File: src/rtl/arinc429_tx.sv
// ARINC-429 RZ bipolar line transmitter.
//
// Accepts 32-bit words over a valid/ready handshake into a one-word holding
// buffer and serialises each word MSB first as return-to-zero bipolar pulses
// on line_A ("one") and line_B ("zero"), followed by a null gap.
//
// Parameters:
//   HALF_BIT_CLKS  clock cycles per half-bit
//   GAP_BITS       null bit-times between words
//
// Ports:
//   clock       system clock, rising edge
//   reset       synchronous, active-high
//   data_in     word to transmit
//   data_valid  data_in is valid
//   data_ready  holding buffer empty (accept on data_valid && data_ready)
//   line_A      RZ "one" line (registered)
//   line_B      RZ "zero" line (registered)
//   busy        shifter in BIT_HI, BIT_LO or GAP
//   word_done   one-clock pulse at the end of the low half of bit 0
//
// Build option:
//   ARINC429_TX_PARITY_EN  when defined, transmitted bit 31 is replaced by
//                          odd parity over bits 30:0 on every load.
module arinc429_tx #(
   parameter int unsigned HALF_BIT_CLKS = 2,
   parameter int unsigned GAP_BITS      = 4
) (
   input  logic        clock,
   input  logic        reset,
   input  logic [31:0] data_in,
   input  logic        data_valid,
   output logic        data_ready,
   output logic        line_A,
   output logic        line_B,
   output logic        busy,
   output logic        word_done
);

   localparam int unsigned GAP_CLKS = GAP_BITS * 2 * HALF_BIT_CLKS;
   localparam int unsigned HW       = (HALF_BIT_CLKS > 1) ? $clog2(HALF_BIT_CLKS) : 1;
   localparam int unsigned GW       = (GAP_CLKS > 1) ? $clog2(GAP_CLKS) : 1;

   localparam logic [HW-1:0] HALF_LAST = HW'(HALF_BIT_CLKS - 1);
   localparam logic [GW-1:0] GAP_LAST  = GW'(GAP_CLKS - 1);

   typedef enum logic [1:0] {
      IDLE,
      BIT_HI,
      BIT_LO,
      GAP
   } state_t;

   state_t        state;
   logic [31:0]   hold;
   logic          hold_full;
   logic [31:0]   shift_reg;
   logic [4:0]    bit_cnt;
   logic [HW-1:0] half_cnt;
   logic [GW-1:0] gap_cnt;

   logic          accept;
   logic          load;

   // Image actually shifted out for a buffered word.
   function automatic logic [31:0] tx_image(input logic [31:0] w);
`ifdef ARINC429_TX_PARITY_EN
      return {~^w[30:0], w[30:0]};
`else
      return w;
`endif
   endfunction

   assign data_ready = !hold_full;
   assign busy       = (state != IDLE);

   always_comb begin
      accept = data_valid && !hold_full;
      load   = hold_full &&
               ((state == IDLE) || ((state == GAP) && (gap_cnt == GAP_LAST)));
   end

   always_ff @(posedge clock) begin
      if (reset) begin
         state     <= IDLE;
         hold      <= '0;
         hold_full <= 1'b0;
         shift_reg <= '0;
         bit_cnt   <= '0;
         half_cnt  <= '0;
         gap_cnt   <= '0;
         line_A    <= 1'b0;
         line_B    <= 1'b0;
         word_done <= 1'b0;
      end else begin
         word_done <= 1'b0;

         // Lines are registered from the present state, so they trail the
         // state machine by one clock: load at t+1, first half-bit after t+2.
         // Both are gated by BIT_HI and split on one bit, so never both 1.
         line_A <= (state == BIT_HI) &&  shift_reg[31];
         line_B <= (state == BIT_HI) && !shift_reg[31];

         // Accept after load so a same-edge accept keeps the buffer full.
         if (load)
            hold_full <= 1'b0;
         if (accept) begin
            hold      <= data_in;
            hold_full <= 1'b1;
         end

         case (state)
            IDLE: begin
               if (load) begin
                  shift_reg <= tx_image(hold);
                  bit_cnt   <= 5'd31;
                  half_cnt  <= '0;
                  state     <= BIT_HI;
               end
            end

            BIT_HI: begin
               if (half_cnt == HALF_LAST) begin
                  half_cnt <= '0;
                  state    <= BIT_LO;
               end else begin
                  half_cnt <= half_cnt + 1'b1;
               end
            end

            BIT_LO: begin
               if (half_cnt == HALF_LAST) begin
                  half_cnt <= '0;
                  if (bit_cnt == 5'd0) begin
                     word_done <= 1'b1;
                     gap_cnt   <= '0;
                     state     <= GAP;
                  end else begin
                     shift_reg <= {shift_reg[30:0], 1'b0};
                     bit_cnt   <= bit_cnt - 1'b1;
                     state     <= BIT_HI;
                  end
               end else begin
                  half_cnt <= half_cnt + 1'b1;
               end
            end

            GAP: begin
               if (gap_cnt == GAP_LAST) begin
                  gap_cnt <= '0;
                  if (load) begin
                     // Chain straight into the next word without an IDLE cycle.
                     shift_reg <= tx_image(hold);
                     bit_cnt   <= 5'd31;
                     half_cnt  <= '0;
                     state     <= BIT_HI;
                  end else begin
                     state <= IDLE;
                  end
               end else begin
                  gap_cnt <= gap_cnt + 1'b1;
               end
            end

            default: state <= IDLE;
         endcase
      end
   end

endmodule

File: config.mk
export PLATFORM = asap7
export DESIGN_NAME = arinc429_tx
export DESIGN_NICKNAME = d
export VERILOG_FILES = /design/src/rtl/arinc429_tx.sv
export SDC_FILE = /design/constraint.sdc
export NUM_CORES = 1
export LEC_CHECK = 0
export ABC_AREA = 1
export BUFFER_PORTS_ARGS = -buffer_cell BUFx2_ASAP7_75t_R
export CORE_ASPECT_RATIO = 1.75
export CORE_MARGIN = 1.5
export CORE_UTILIZATION = 65
export CORNER = TC
export CTS_BUF_LIST = BUFx4_ASAP7_75t_R
export DETAILED_ROUTE_END_ITERATION = 8
export PLACE_DENSITY = 0.9
export SKIP_CTS_REPAIR_TIMING = 1
export SLEW_MARGIN = 30
export SYNTH_ARGS = -nofsm -noshare
export SYNTH_HDL_FRONTEND = slang
export SYNTH_SLANG_ARGS = --single-unit
File: constraint.sdc
# times in ps, capacitances in fF
create_clock -name clock -period 680 [get_ports clock]
set_clock_uncertainty 20 [all_clocks]
set_input_delay 34 -clock clock [delete_from_list [all_inputs] [get_ports clock]]
set_output_delay 34 -clock clock [all_outputs]
set_load 2 [all_outputs]
After elaboration in Yosys (flattened, before gate mapping)
Index checks and enable logic that the tools add are counted.
Operators by class
  bitwise gates (word level): 2
  add/sub/neg operators: 3
  reduce and logical (&&, ||, !) cells: 19
  equal/unequal tests: 10
  multiplexer cells: 28
Operators by type and width (count)
  two-way mux 32 bit: 4
  case mux 32 bit (3 select lines): 1
  two-way mux 5 bit: 4
  case mux 5 bit (3 select lines): 1
  two-way mux 4 bit: 3
  two-way mux 2 bit: 5
  inequality test 2 bit, second input constant: 5
  case mux 2 bit (4 select lines): 1
  case mux 4 bit (2 select lines): 1
  AND reduction 4 bit: 2
  two-way mux 1 bit: 7
  nonzero test 2 bit: 3
  logical AND 1 bit: 5
  zero test 5 bit: 1
  subtractor 5 x 1 -> 5 bit, second input constant: 1
  adder 4 x 1 -> 4 bit, second input constant: 1
  == test 2 bit, second input constant: 2
  == test 4 bit, second input constant: 1
  case mux 1 bit (3 select lines): 1
  AND reduction 3 bit: 1
  nonzero test 3 bit: 1
  OR reduction 3 bit: 1
  == test 2 x 1 -> 1 bit, second input constant: 1
  zero test 1 bit: 2
  other kinds (6): 7
Word-level totals
  output and inout port bits: 5
  input port bits: 35
  flip-flop bits (word level): 80
  logic and storage cells: 72

Logic depth before layout (Yosys ltp)
Gate-level depths: netlist of the first run.
  word-level depth: 7
  mapped depth: 10
  gate-level depth less buffers: 8

Worst setup path before layout of the first run
No wires, ideal clock.
  path kind: reg2reg
  start point: reg hold_full
  end point: reg shift_reg[15]
  period minus slack after synthesis: 302.2 ps
  required time: 639.7 ps
  setup slack: 377.8 ps
  data arrival time: 261.9 ps
  setup time: 20.3 ps
  cell stages (with the launch flop): 8
  path through: DFFHQNx1 INVx1 NAND3x2 NOR2x2 OAI21x1 BUFx6f OAI21x1 NOR2x2
Between the ends
  cells in the longest elaborated chain, start to end: 4
Ends and longest elaborated chain
  start, declared: line 56  | logic hold_full;
  start signal, assigned: line 87  | hold_full <= 1'b0;
  start signal, assigned: line 106  | hold_full <= 1'b0;
  start signal, assigned: line 109  | hold_full <= 1'b1;
  logical AND 1 bit *: line 79  | load = hold_full &&
  two-way mux 32 bit *
  two-way mux 32 bit
  case mux 32 bit (3 select lines) *
  end signal, assigned: line 115  | shift_reg <= tx_image(hold);
  end signal, assigned: line 139  | shift_reg <= {shift_reg[30:0], 1'b0};
  end signal, assigned: line 153  | shift_reg <= tx_image(hold);
  end, declared: line 57  | logic [31:0] shift_reg;
Mark *: on every way between the ends. The rest lies on a longest branch, timed or not. The select of a mux whose other input is x is not followed.
A chain may end at the register's enable or synchronous reset.

Worst setup path in the final report of the first run
  start point: reg state[0]
  end point: reg shift_reg[31]
Between the ends
  cells in the longest elaborated chain, start to end: 7
  elaborated cells on any way between the ends: 14
  those cells by class: eq/ne: 5; mux: 3; reduce/logical: 6
Ends and longest elaborated chain
  start, declared: line 54  | state_t state;
  start signal, assigned: line 85  | state <= IDLE;
  start signal, assigned: line 118  | state <= BIT_HI;
  start signal, assigned: line 125  | state <= BIT_LO;
  == test 2 bit: line 80, 112
  logical AND 1 bit: line 80  | ((state == IDLE) || ((state == GAP) && (gap_cnt == GAP_LAST)));
  logical OR 1 bit: line 80
  logical AND 1 bit: line 79
  two-way mux 32 bit (2 in a row)
  case mux 32 bit (3 select lines): line 112  | case (state)
Several ways; a longest one is shown, not always the timed one. The select of a mux whose other input is x is not followed.

==> key figures, run 1 <==
Outcome
  • Run status: finished clean

Die
  • Initial Util: 66.8%
  • Num ports: 40
  • # rows: 46
  • Die area: 161 um^2
  • Core area: 89.9 um^2
  • Die Span Y: 15.7 um
  • Die W: 10.3 um

STA
  • Fin Setup TNS: 0 ps
  • Final setup viols: 0
  • Fin crit period: 400 ps
  • Achievable Freq: 2.50 GHz
  • Slew Limit Fails: 0
  • Fin. Hold Viols: 0
  • Slew at the pin with the worst max-slew slack: 225 ps
  • Final worst path period share: 58.8%
  • Unrepaired setup endpoints after global routing: false
  • Worst rel slew slack: 29.5%

Global route
  • First-pass GRT wire length: 1610 um
  • Vias in the first global route: 3735
  • Gr usage total: 7.39%
  • Largest net degree at the start of global routing: 65
  • Grt ovf: 0

Drt
  • Via/cell ratio: 6.22
  • First drt pass iteration count: 4
  • Final wirelength: 1030 um
  • Starting DRT DRC Count: 52
  • Residual DRC: 0
  • Post-route ant nets: 0
  • Routed WL per cell: 1.57 um
  • Routed vias: 4056

Critical path
  • WP depth: 10
  • Largest delay contributor family on the critical path: buffers and inverters
  • Critical Path Sink Type: register
  • Critical-path top delay cell: DFFHQNx1
  • CP Cell Sequence: INVx4, NAND2x1, NAND3x2, NOR2x2, OAI21x1, BUFx6f, BUFx6f, BUFx3, OAI21x1, NOR2x2
  • Worst R2R End: shift_reg[31]
  • Setup crit start kind: register
  • WP data required: 711 ps
  • FF-to-FF setup slack: 280 ps
  • Reg2Reg Launch Point: state[0]
  • Critical Path Fanout Max: 15
  • Buf+Inv Stages, Crit Path: 4
  • Max stage delay on crit path: 92 ps
  • Worst endpoint data arrival time: 431 ps
  • R2R cell count: 10
  • WS Path Type: reg2reg

Power and ir drop
  • PD cells: 8900 mW/mm^2
  • Internal power: 350 uW
  • Comb pwr share: 50.7%
  • P_sw: 272 uW
  • Total chip power: 622 uW
  • Peak ir drop on the vdd network: 3.09 mV
  • Leak: 0.0550 uW
  • Seq pwr share: 36.2%
  • Switching Fraction: 43.8%
  • Clock power frac: 13.0%

Final layout
  • Post-layout util: 77.7%
  • Final instance area: 69.9 um^2
  • ANT cells: 0
  • Commonest cells after routing, fill and taps aside: BUFx2, DFFHQNx1, NOR2x1
  • Final nets: 590
  • Fin cells: 652
  • Most common cell after layout, fill and taps aside: BUFx2
  • Area growth, synth to finish: 16.4%
  • Share of layout cells above drive strength 1: 37.3%

Place
  • Placed cells: 569
  • Port Buffers: 39
  • Post-DP HPWL: 657 um
  • RD Place Congestion: 0.548
  • Area after DPL: 63.5 um^2

CTS
  • H-tree depth: 3
  • Clock Latency Late Sink: 64 ps
  • Worst-path clk slew: 24 ps
  • Root Driver: BUFx4
  • TritonCTS clock tree: done
  • Num CTS Buffers: 9
  • Clock sinks: 80
  • CTS Buffer Depth: 2

Yosys
  • Yosys warning total: 1
  • Leading post-synthesis cells by cell area: DFFHQNx1, NOR2x1, NOR2x2, OAI21x1, NAND2x1
  • Netlist cell types: 28
  • Ys async rst share: 0%
  • Syn Area/Cell: 0.130 um^2
  • Area share of the largest cell type after synthesis: 38.9%
  • #FFs+latches synth: 80
  • Sequential share of the synthesized area: 38.9%
  • Syn Nets: 496
  • Area leader, netlist: DFFHQNx1
  • Mapped Cells: 461
  • Mapped Area: 60.0 um^2
  • Primary FF master, synth: DFFHQNx1

Worst hold path
  • WHS Path Cells: 5
  • Hold Path Origin: reset
  • Hold EP: state[1]
  • Hold Path Class: in2reg

Job
  • Number of max-cap violations: 0
## per-stage QoR
step	hold slack [ps]	setup slack [ps]
after floorplan	33.4	378
after global placement	38.5	257
after detailed placement	39.0	284
after CTS	-22.7	284
after global routing	8.25	264
final	9.63	280
## cell usage after synthesis, types with 2 or more instances
cell	instances
AND2x2	4
AND3x1	4
AO21x1	38
AOI21x1	12
BUFx2	15
BUFx3	6
BUFx6f	8
DFFHQNx1	80
INVx1	47
NAND2x1	46
NAND2x2	4
NOR2x1	76
NOR2x2	31
NOR3x1	2
OA211x2	32
OA21x2	2
OAI21x1	37
OR3x1	6
XOR2x2	2
## worst min-delay path: stages
cell,delay [ps]
BUFx2,13
BUFx2,16
BUFx2,20
AO21x1,16
NOR2x1,9
## per-layer routing
metal,global-route usage (%),up-vias,wire (um)
M4,2.74,35,68
M1,-,1666,-
M5,2.50,0,38
M7,0,-,0
M3,16.0,166,572
M2,14.6,2189,347
M6,0,0,0
## power groups by stage
stage	registers [uW]	clock network, uW	logic, uW
2_1_floorplan	225	0	299
3_3_place_gp	231	0	296
3_5_place_dp	232	0	306
4_1_cts	225	81.9	308
5_1_grt	227	85.9	330
6_report	225	80.9	316
## worst max-delay path by stage
| stage | end | startpoint |
|---|---|---|
| floorplan | shift_reg[15] | hold_full |
| global placement | shift_reg[3] | state[0] |
| detailed placement | shift_reg[31] | state[0] |
| CTS | shift_reg[31] | state[0] |
| global route | shift_reg[31] | state[0] |
| finish | shift_reg[31] | state[0] |
## area by class of cell
type | instances | area, um^2
inverters | 50 | 2.33
multi-input cells | 301 | 31.5
clock inverters | 5 | 0.394
well taps | 92 | 2.68
flip-flops and latches | 80 | 23.3
fillers | 420 | 20.0
clock buffers | 11 | 1.12
repair buffers | 113 | 8.51
## kinds of logic after synthesis
logic type                count (synthesis)  synth area share [%]
buffers and inverters                    80                  8.67
AOI/OAI and AO/OA                       123                  22.2
xor gates and xnor gates                  2                 0.534
and+or+nand+nor                         176                  29.8
DFF                                      80                  38.9
Power figures use the tool's default switching activity.
==> run 2, diff against run 1 <==
--- a/config.mk
+++ b/config.mk
@@ -5,15 +5,15 @@
 export SDC_FILE = /design/constraint.sdc
 export NUM_CORES = 1
 export LEC_CHECK = 0
-export ABC_AREA = 1
+export ABC_AREA = 0
 export BUFFER_PORTS_ARGS = -buffer_cell BUFx2_ASAP7_75t_R
 export CORE_ASPECT_RATIO = 1.75
 export CORE_MARGIN = 1.5
-export CORE_UTILIZATION = 65
+export CORE_UTILIZATION = 61
 export CORNER = TC
 export CTS_BUF_LIST = BUFx4_ASAP7_75t_R
 export DETAILED_ROUTE_END_ITERATION = 8
-export PLACE_DENSITY = 0.9
+export PLACE_DENSITY = 0.86
 export SKIP_CTS_REPAIR_TIMING = 1
 export SLEW_MARGIN = 30
 export SYNTH_ARGS = -nofsm -noshare
==> constraint.sdc (replaced) <==
# times in ps, capacitances in fF
create_clock -name clock -period 420 [get_ports clock]
set_clock_uncertainty 20 [all_clocks]
set_input_delay 21 -clock clock [delete_from_list [all_inputs] [get_ports clock]]
set_output_delay 21 -clock clock [all_outputs]
set_load 2 [all_outputs]
==> key figures, run 2 <==
Outcome
  • Run status: finished clean (unchanged)

STA
  • Unrepaired setup endpoints after global routing: false (unchanged)
  • Final worst path period share: 80.5% (was 58.8%)
  • Achievable Freq: 2.96 GHz (was 2.50 GHz)
  • Worst rel slew slack: 46.3% (was 29.5%)
  • Fin. Hold Viols: 0 (unchanged)
  • Fin crit period: 338 ps (was 400 ps)
  • Final setup viols: 0 (unchanged)
  • Slew Limit Fails: 0 (unchanged)
  • Fin Setup TNS: 0 ps (unchanged)
  • Slew at the pin with the worst max-slew slack: 172 ps (was 225 ps)

Die
  • Die area: 162 um^2 (was 161 um^2)
  • Initial Util: 62.8% (was 66.8%)
  • Die W: 10.3 um (about the same)
  • Die Span Y: 15.7 um (about the same)
  • # rows: 46 (unchanged)
  • Core area: 89.9 um^2 (unchanged)
  • Num ports: 40 (unchanged)

Power and ir drop
  • Peak ir drop on the vdd network: 2.15 mV (was 3.09 mV)
  • Leak: 0.0607 uW (was 0.0550 uW)
  • PD cells: 7300 mW/mm^2 (was 8900 mW/mm^2)

Yosys
  • Mapped Cells: 441 (was 461)
  • Cell with the most instances after synthesis: DFFHQNx1 (unchanged)
  • Syn Area/Cell: 0.128 um^2 (was 0.130 um^2)
  • Area leader, netlist: DFFHQNx1 (unchanged)
  • #FFs+latches synth: 80 (unchanged)
  • Largest family of logic cells by synthesized area: compound AO/OA/AOI/OAI gates (was simple AND/OR/NAND/NOR gates)
  • Syn Nets: 476 (was 496)
  • Sequential share of the synthesized area: 41.3% (was 38.9%)
  • Mapped Area: 56.5 um^2 (was 60.0 um^2)
  • Post-synthesis xor/xnor area fraction: 0.284% (was 0.534%)
  • Leading post-synthesis cells by cell area: DFFHQNx1, OA211x2, NAND2x1, AND4x1, AO21x1 (was DFFHQNx1, NOR2x1, NOR2x2, OAI21x1, NAND2x1)
  • Primary FF master, synth: DFFHQNx1 (unchanged)
  • Simple-gate share of the synthesized area: 19.1% (was 29.8%)
  • Area share of the largest cell type after synthesis: 41.3% (was 38.9%)
  • Netlist cell types: 29 (was 28)
  • Compound-cell area share of the yosys netlist: 28.5% (was 22.2%)
  • Top cells by count, synth: DFFHQNx1, OA211x2, INVx1, NAND2x1 (was DFFHQNx1, NOR2x1, INVx1, NAND2x1, AO21x1)
  • Adder-cell area share of the yosys netlist: 0% (unchanged)
  • Yosys warning total: 1 (unchanged)
  • Ys async rst share: 0% (unchanged)

Final layout
  • FILL cells: 434 (was 420)
  • Commonest cells after routing, fill and taps aside: BUFx2, DFFHQNx1, OA211x2 (was BUFx2, DFFHQNx1, NOR2x1)
  • Post-layout util: 75.8% (was 77.7%)
  • Share of layout cells above drive strength 1: 45.8% (was 37.3%)
  • Final nets: 591 (was 590)
  • Most common cell after layout, fill and taps aside: BUFx2 (unchanged)
  • Area growth, synth to finish: 20.7% (was 16.4%)
  • ANT cells: 0 (unchanged)

CTS
  • H-tree depth: 3 (unchanged)
  • TritonCTS clock tree: done (unchanged)
  • Root Driver: BUFx4 (unchanged)
  • Worst-path clk slew: 24 ps (about the same)
  • Num CTS Buffers: 9 (unchanged)
  • CTS Buffer Depth: 2 (unchanged)
  • Clock sinks: 80 (unchanged)
  • Clock Latency Late Sink: 64 ps (about the same)

Critical path
  • Reg2Reg Launch Point: state[0] (unchanged)
  • Setup crit start kind: register (unchanged)
  • WS Path Type: reg2reg (unchanged)
  • R2R cell count: 5 (was 10)
  • Worst endpoint data arrival time: 370 ps (was 431 ps)
  • Crit path to: shift_reg[4] (was shift_reg[31])
  • Critical Path Fanout Max: 26 (was 15)
  • Critical Path Sink Type: register (unchanged)
  • Worst R2R End: shift_reg[4] (was shift_reg[31])
  • WP data required: 452 ps (was 711 ps)
  • FF-to-FF setup slack: 82 ps (was 280 ps)
  • CP startpoint: state[0] (unchanged)

Drt
  • Starting DRT DRC Count: 201 (was 52)
  • First drt pass iteration count: 4 (unchanged)
  • Routed WL per cell: 1.68 um (was 1.57 um)
  • Post-route ant nets: 0 (unchanged)
  • Residual DRC: 0 (unchanged)
  • Via/cell ratio: 6.74 (was 6.22)
  • Routed vias: 4403 (was 4056)
  • Final wirelength: 1100 um (was 1030 um)

Place
  • Port Buffers: 39 (unchanged)
  • Post-DP HPWL: 674 um (was 657 um)
  • RD Place Congestion: 0.508 (was 0.548)

Job
  • Number of max-cap violations: 0 (unchanged)

Global route
  • Gr usage total: 7.49% (was 7.39%)
  • First-pass GRT wire length: 1640 um (was 1610 um)
  • Vias in the first global route: 3767 (was 3735)
  • Grt ovf: 0 (unchanged)
  • Largest net degree at the start of global routing: 53 (was 65)

Worst hold path
  • Hold Path Class: in2reg (unchanged)
run 2: how the worst min path moves through the flow:
stage                      startpoint  cells after the start        to  slack, ps
after CTS                  data_in[2]                      2   hold[2]        -36
after global placement    data_in[25]                      2  hold[25]         37
after detailed placement   data_in[2]                      2   hold[2]         37
after floorplan                 reset                      2    line_A         10
after global routing      data_in[23]                      4  hold[23]       -0.8
final                     data_in[23]                      4  hold[23]          2
run 2: critical path, cell delays in order, from the launching register on:
cell and delay [ps]:
DFFHQNx1 78, INVx2 55, AO211x2 72, BUFx6f 39
AND4x1 37, AO21x1 19
run 2: cells by family after synthesis:
family | after synthesis
compound gates | 144
xor+xnor | 1
buf+inv | 103
flops | 80
simple gates | 113
run 2: where the power goes:
part,switching [uW],leakage [uW],internal [uW]
Clock,78.2,0.00153,44.0
Sequential,14.0,0.0179,247
Combinational,56.0,0.0412,58.4
run 2: through the flow:
stage	total power [uW]	hold WS (ps)	instance area, um^2	worst slack (ps)	instances
after global placement	363	36.6	59.6	92.5	539
after detailed placement	364	36.8	59.6	86.0	539
after floorplan	355	9.66	56.5	143	441
after CTS	478	-36.2	61.0	84.2	555
after global routing	511	-0.773	68.2	73.6	653
final	497	1.82	68.2	81.8	653
run 2: area by class of cell:
cell class / instances / area [um^2] / share of cell area (%)
clock buffer: 9 / 0.919 / 1.35
clock inverter: 7 / 0.467 / 0.684
inverter: 58 / 2.57 / 3.76
multi-input combinational: 258 / 27.0 / 39.7
sequential: 80 / 23.3 / 34.2
tap: 92 / 2.68 / 3.94
timing repair buffer: 149 / 11.2 / 16.4
run 2: routing by layer:
metal | track usage [%] | wire, um
M2 | 15.0 | 377
M3 | 16.2 | 592
M4 | 2.24 | 95
M5 | 2.73 | 34
M6 | 0 | 0
M7 | 0 | 0
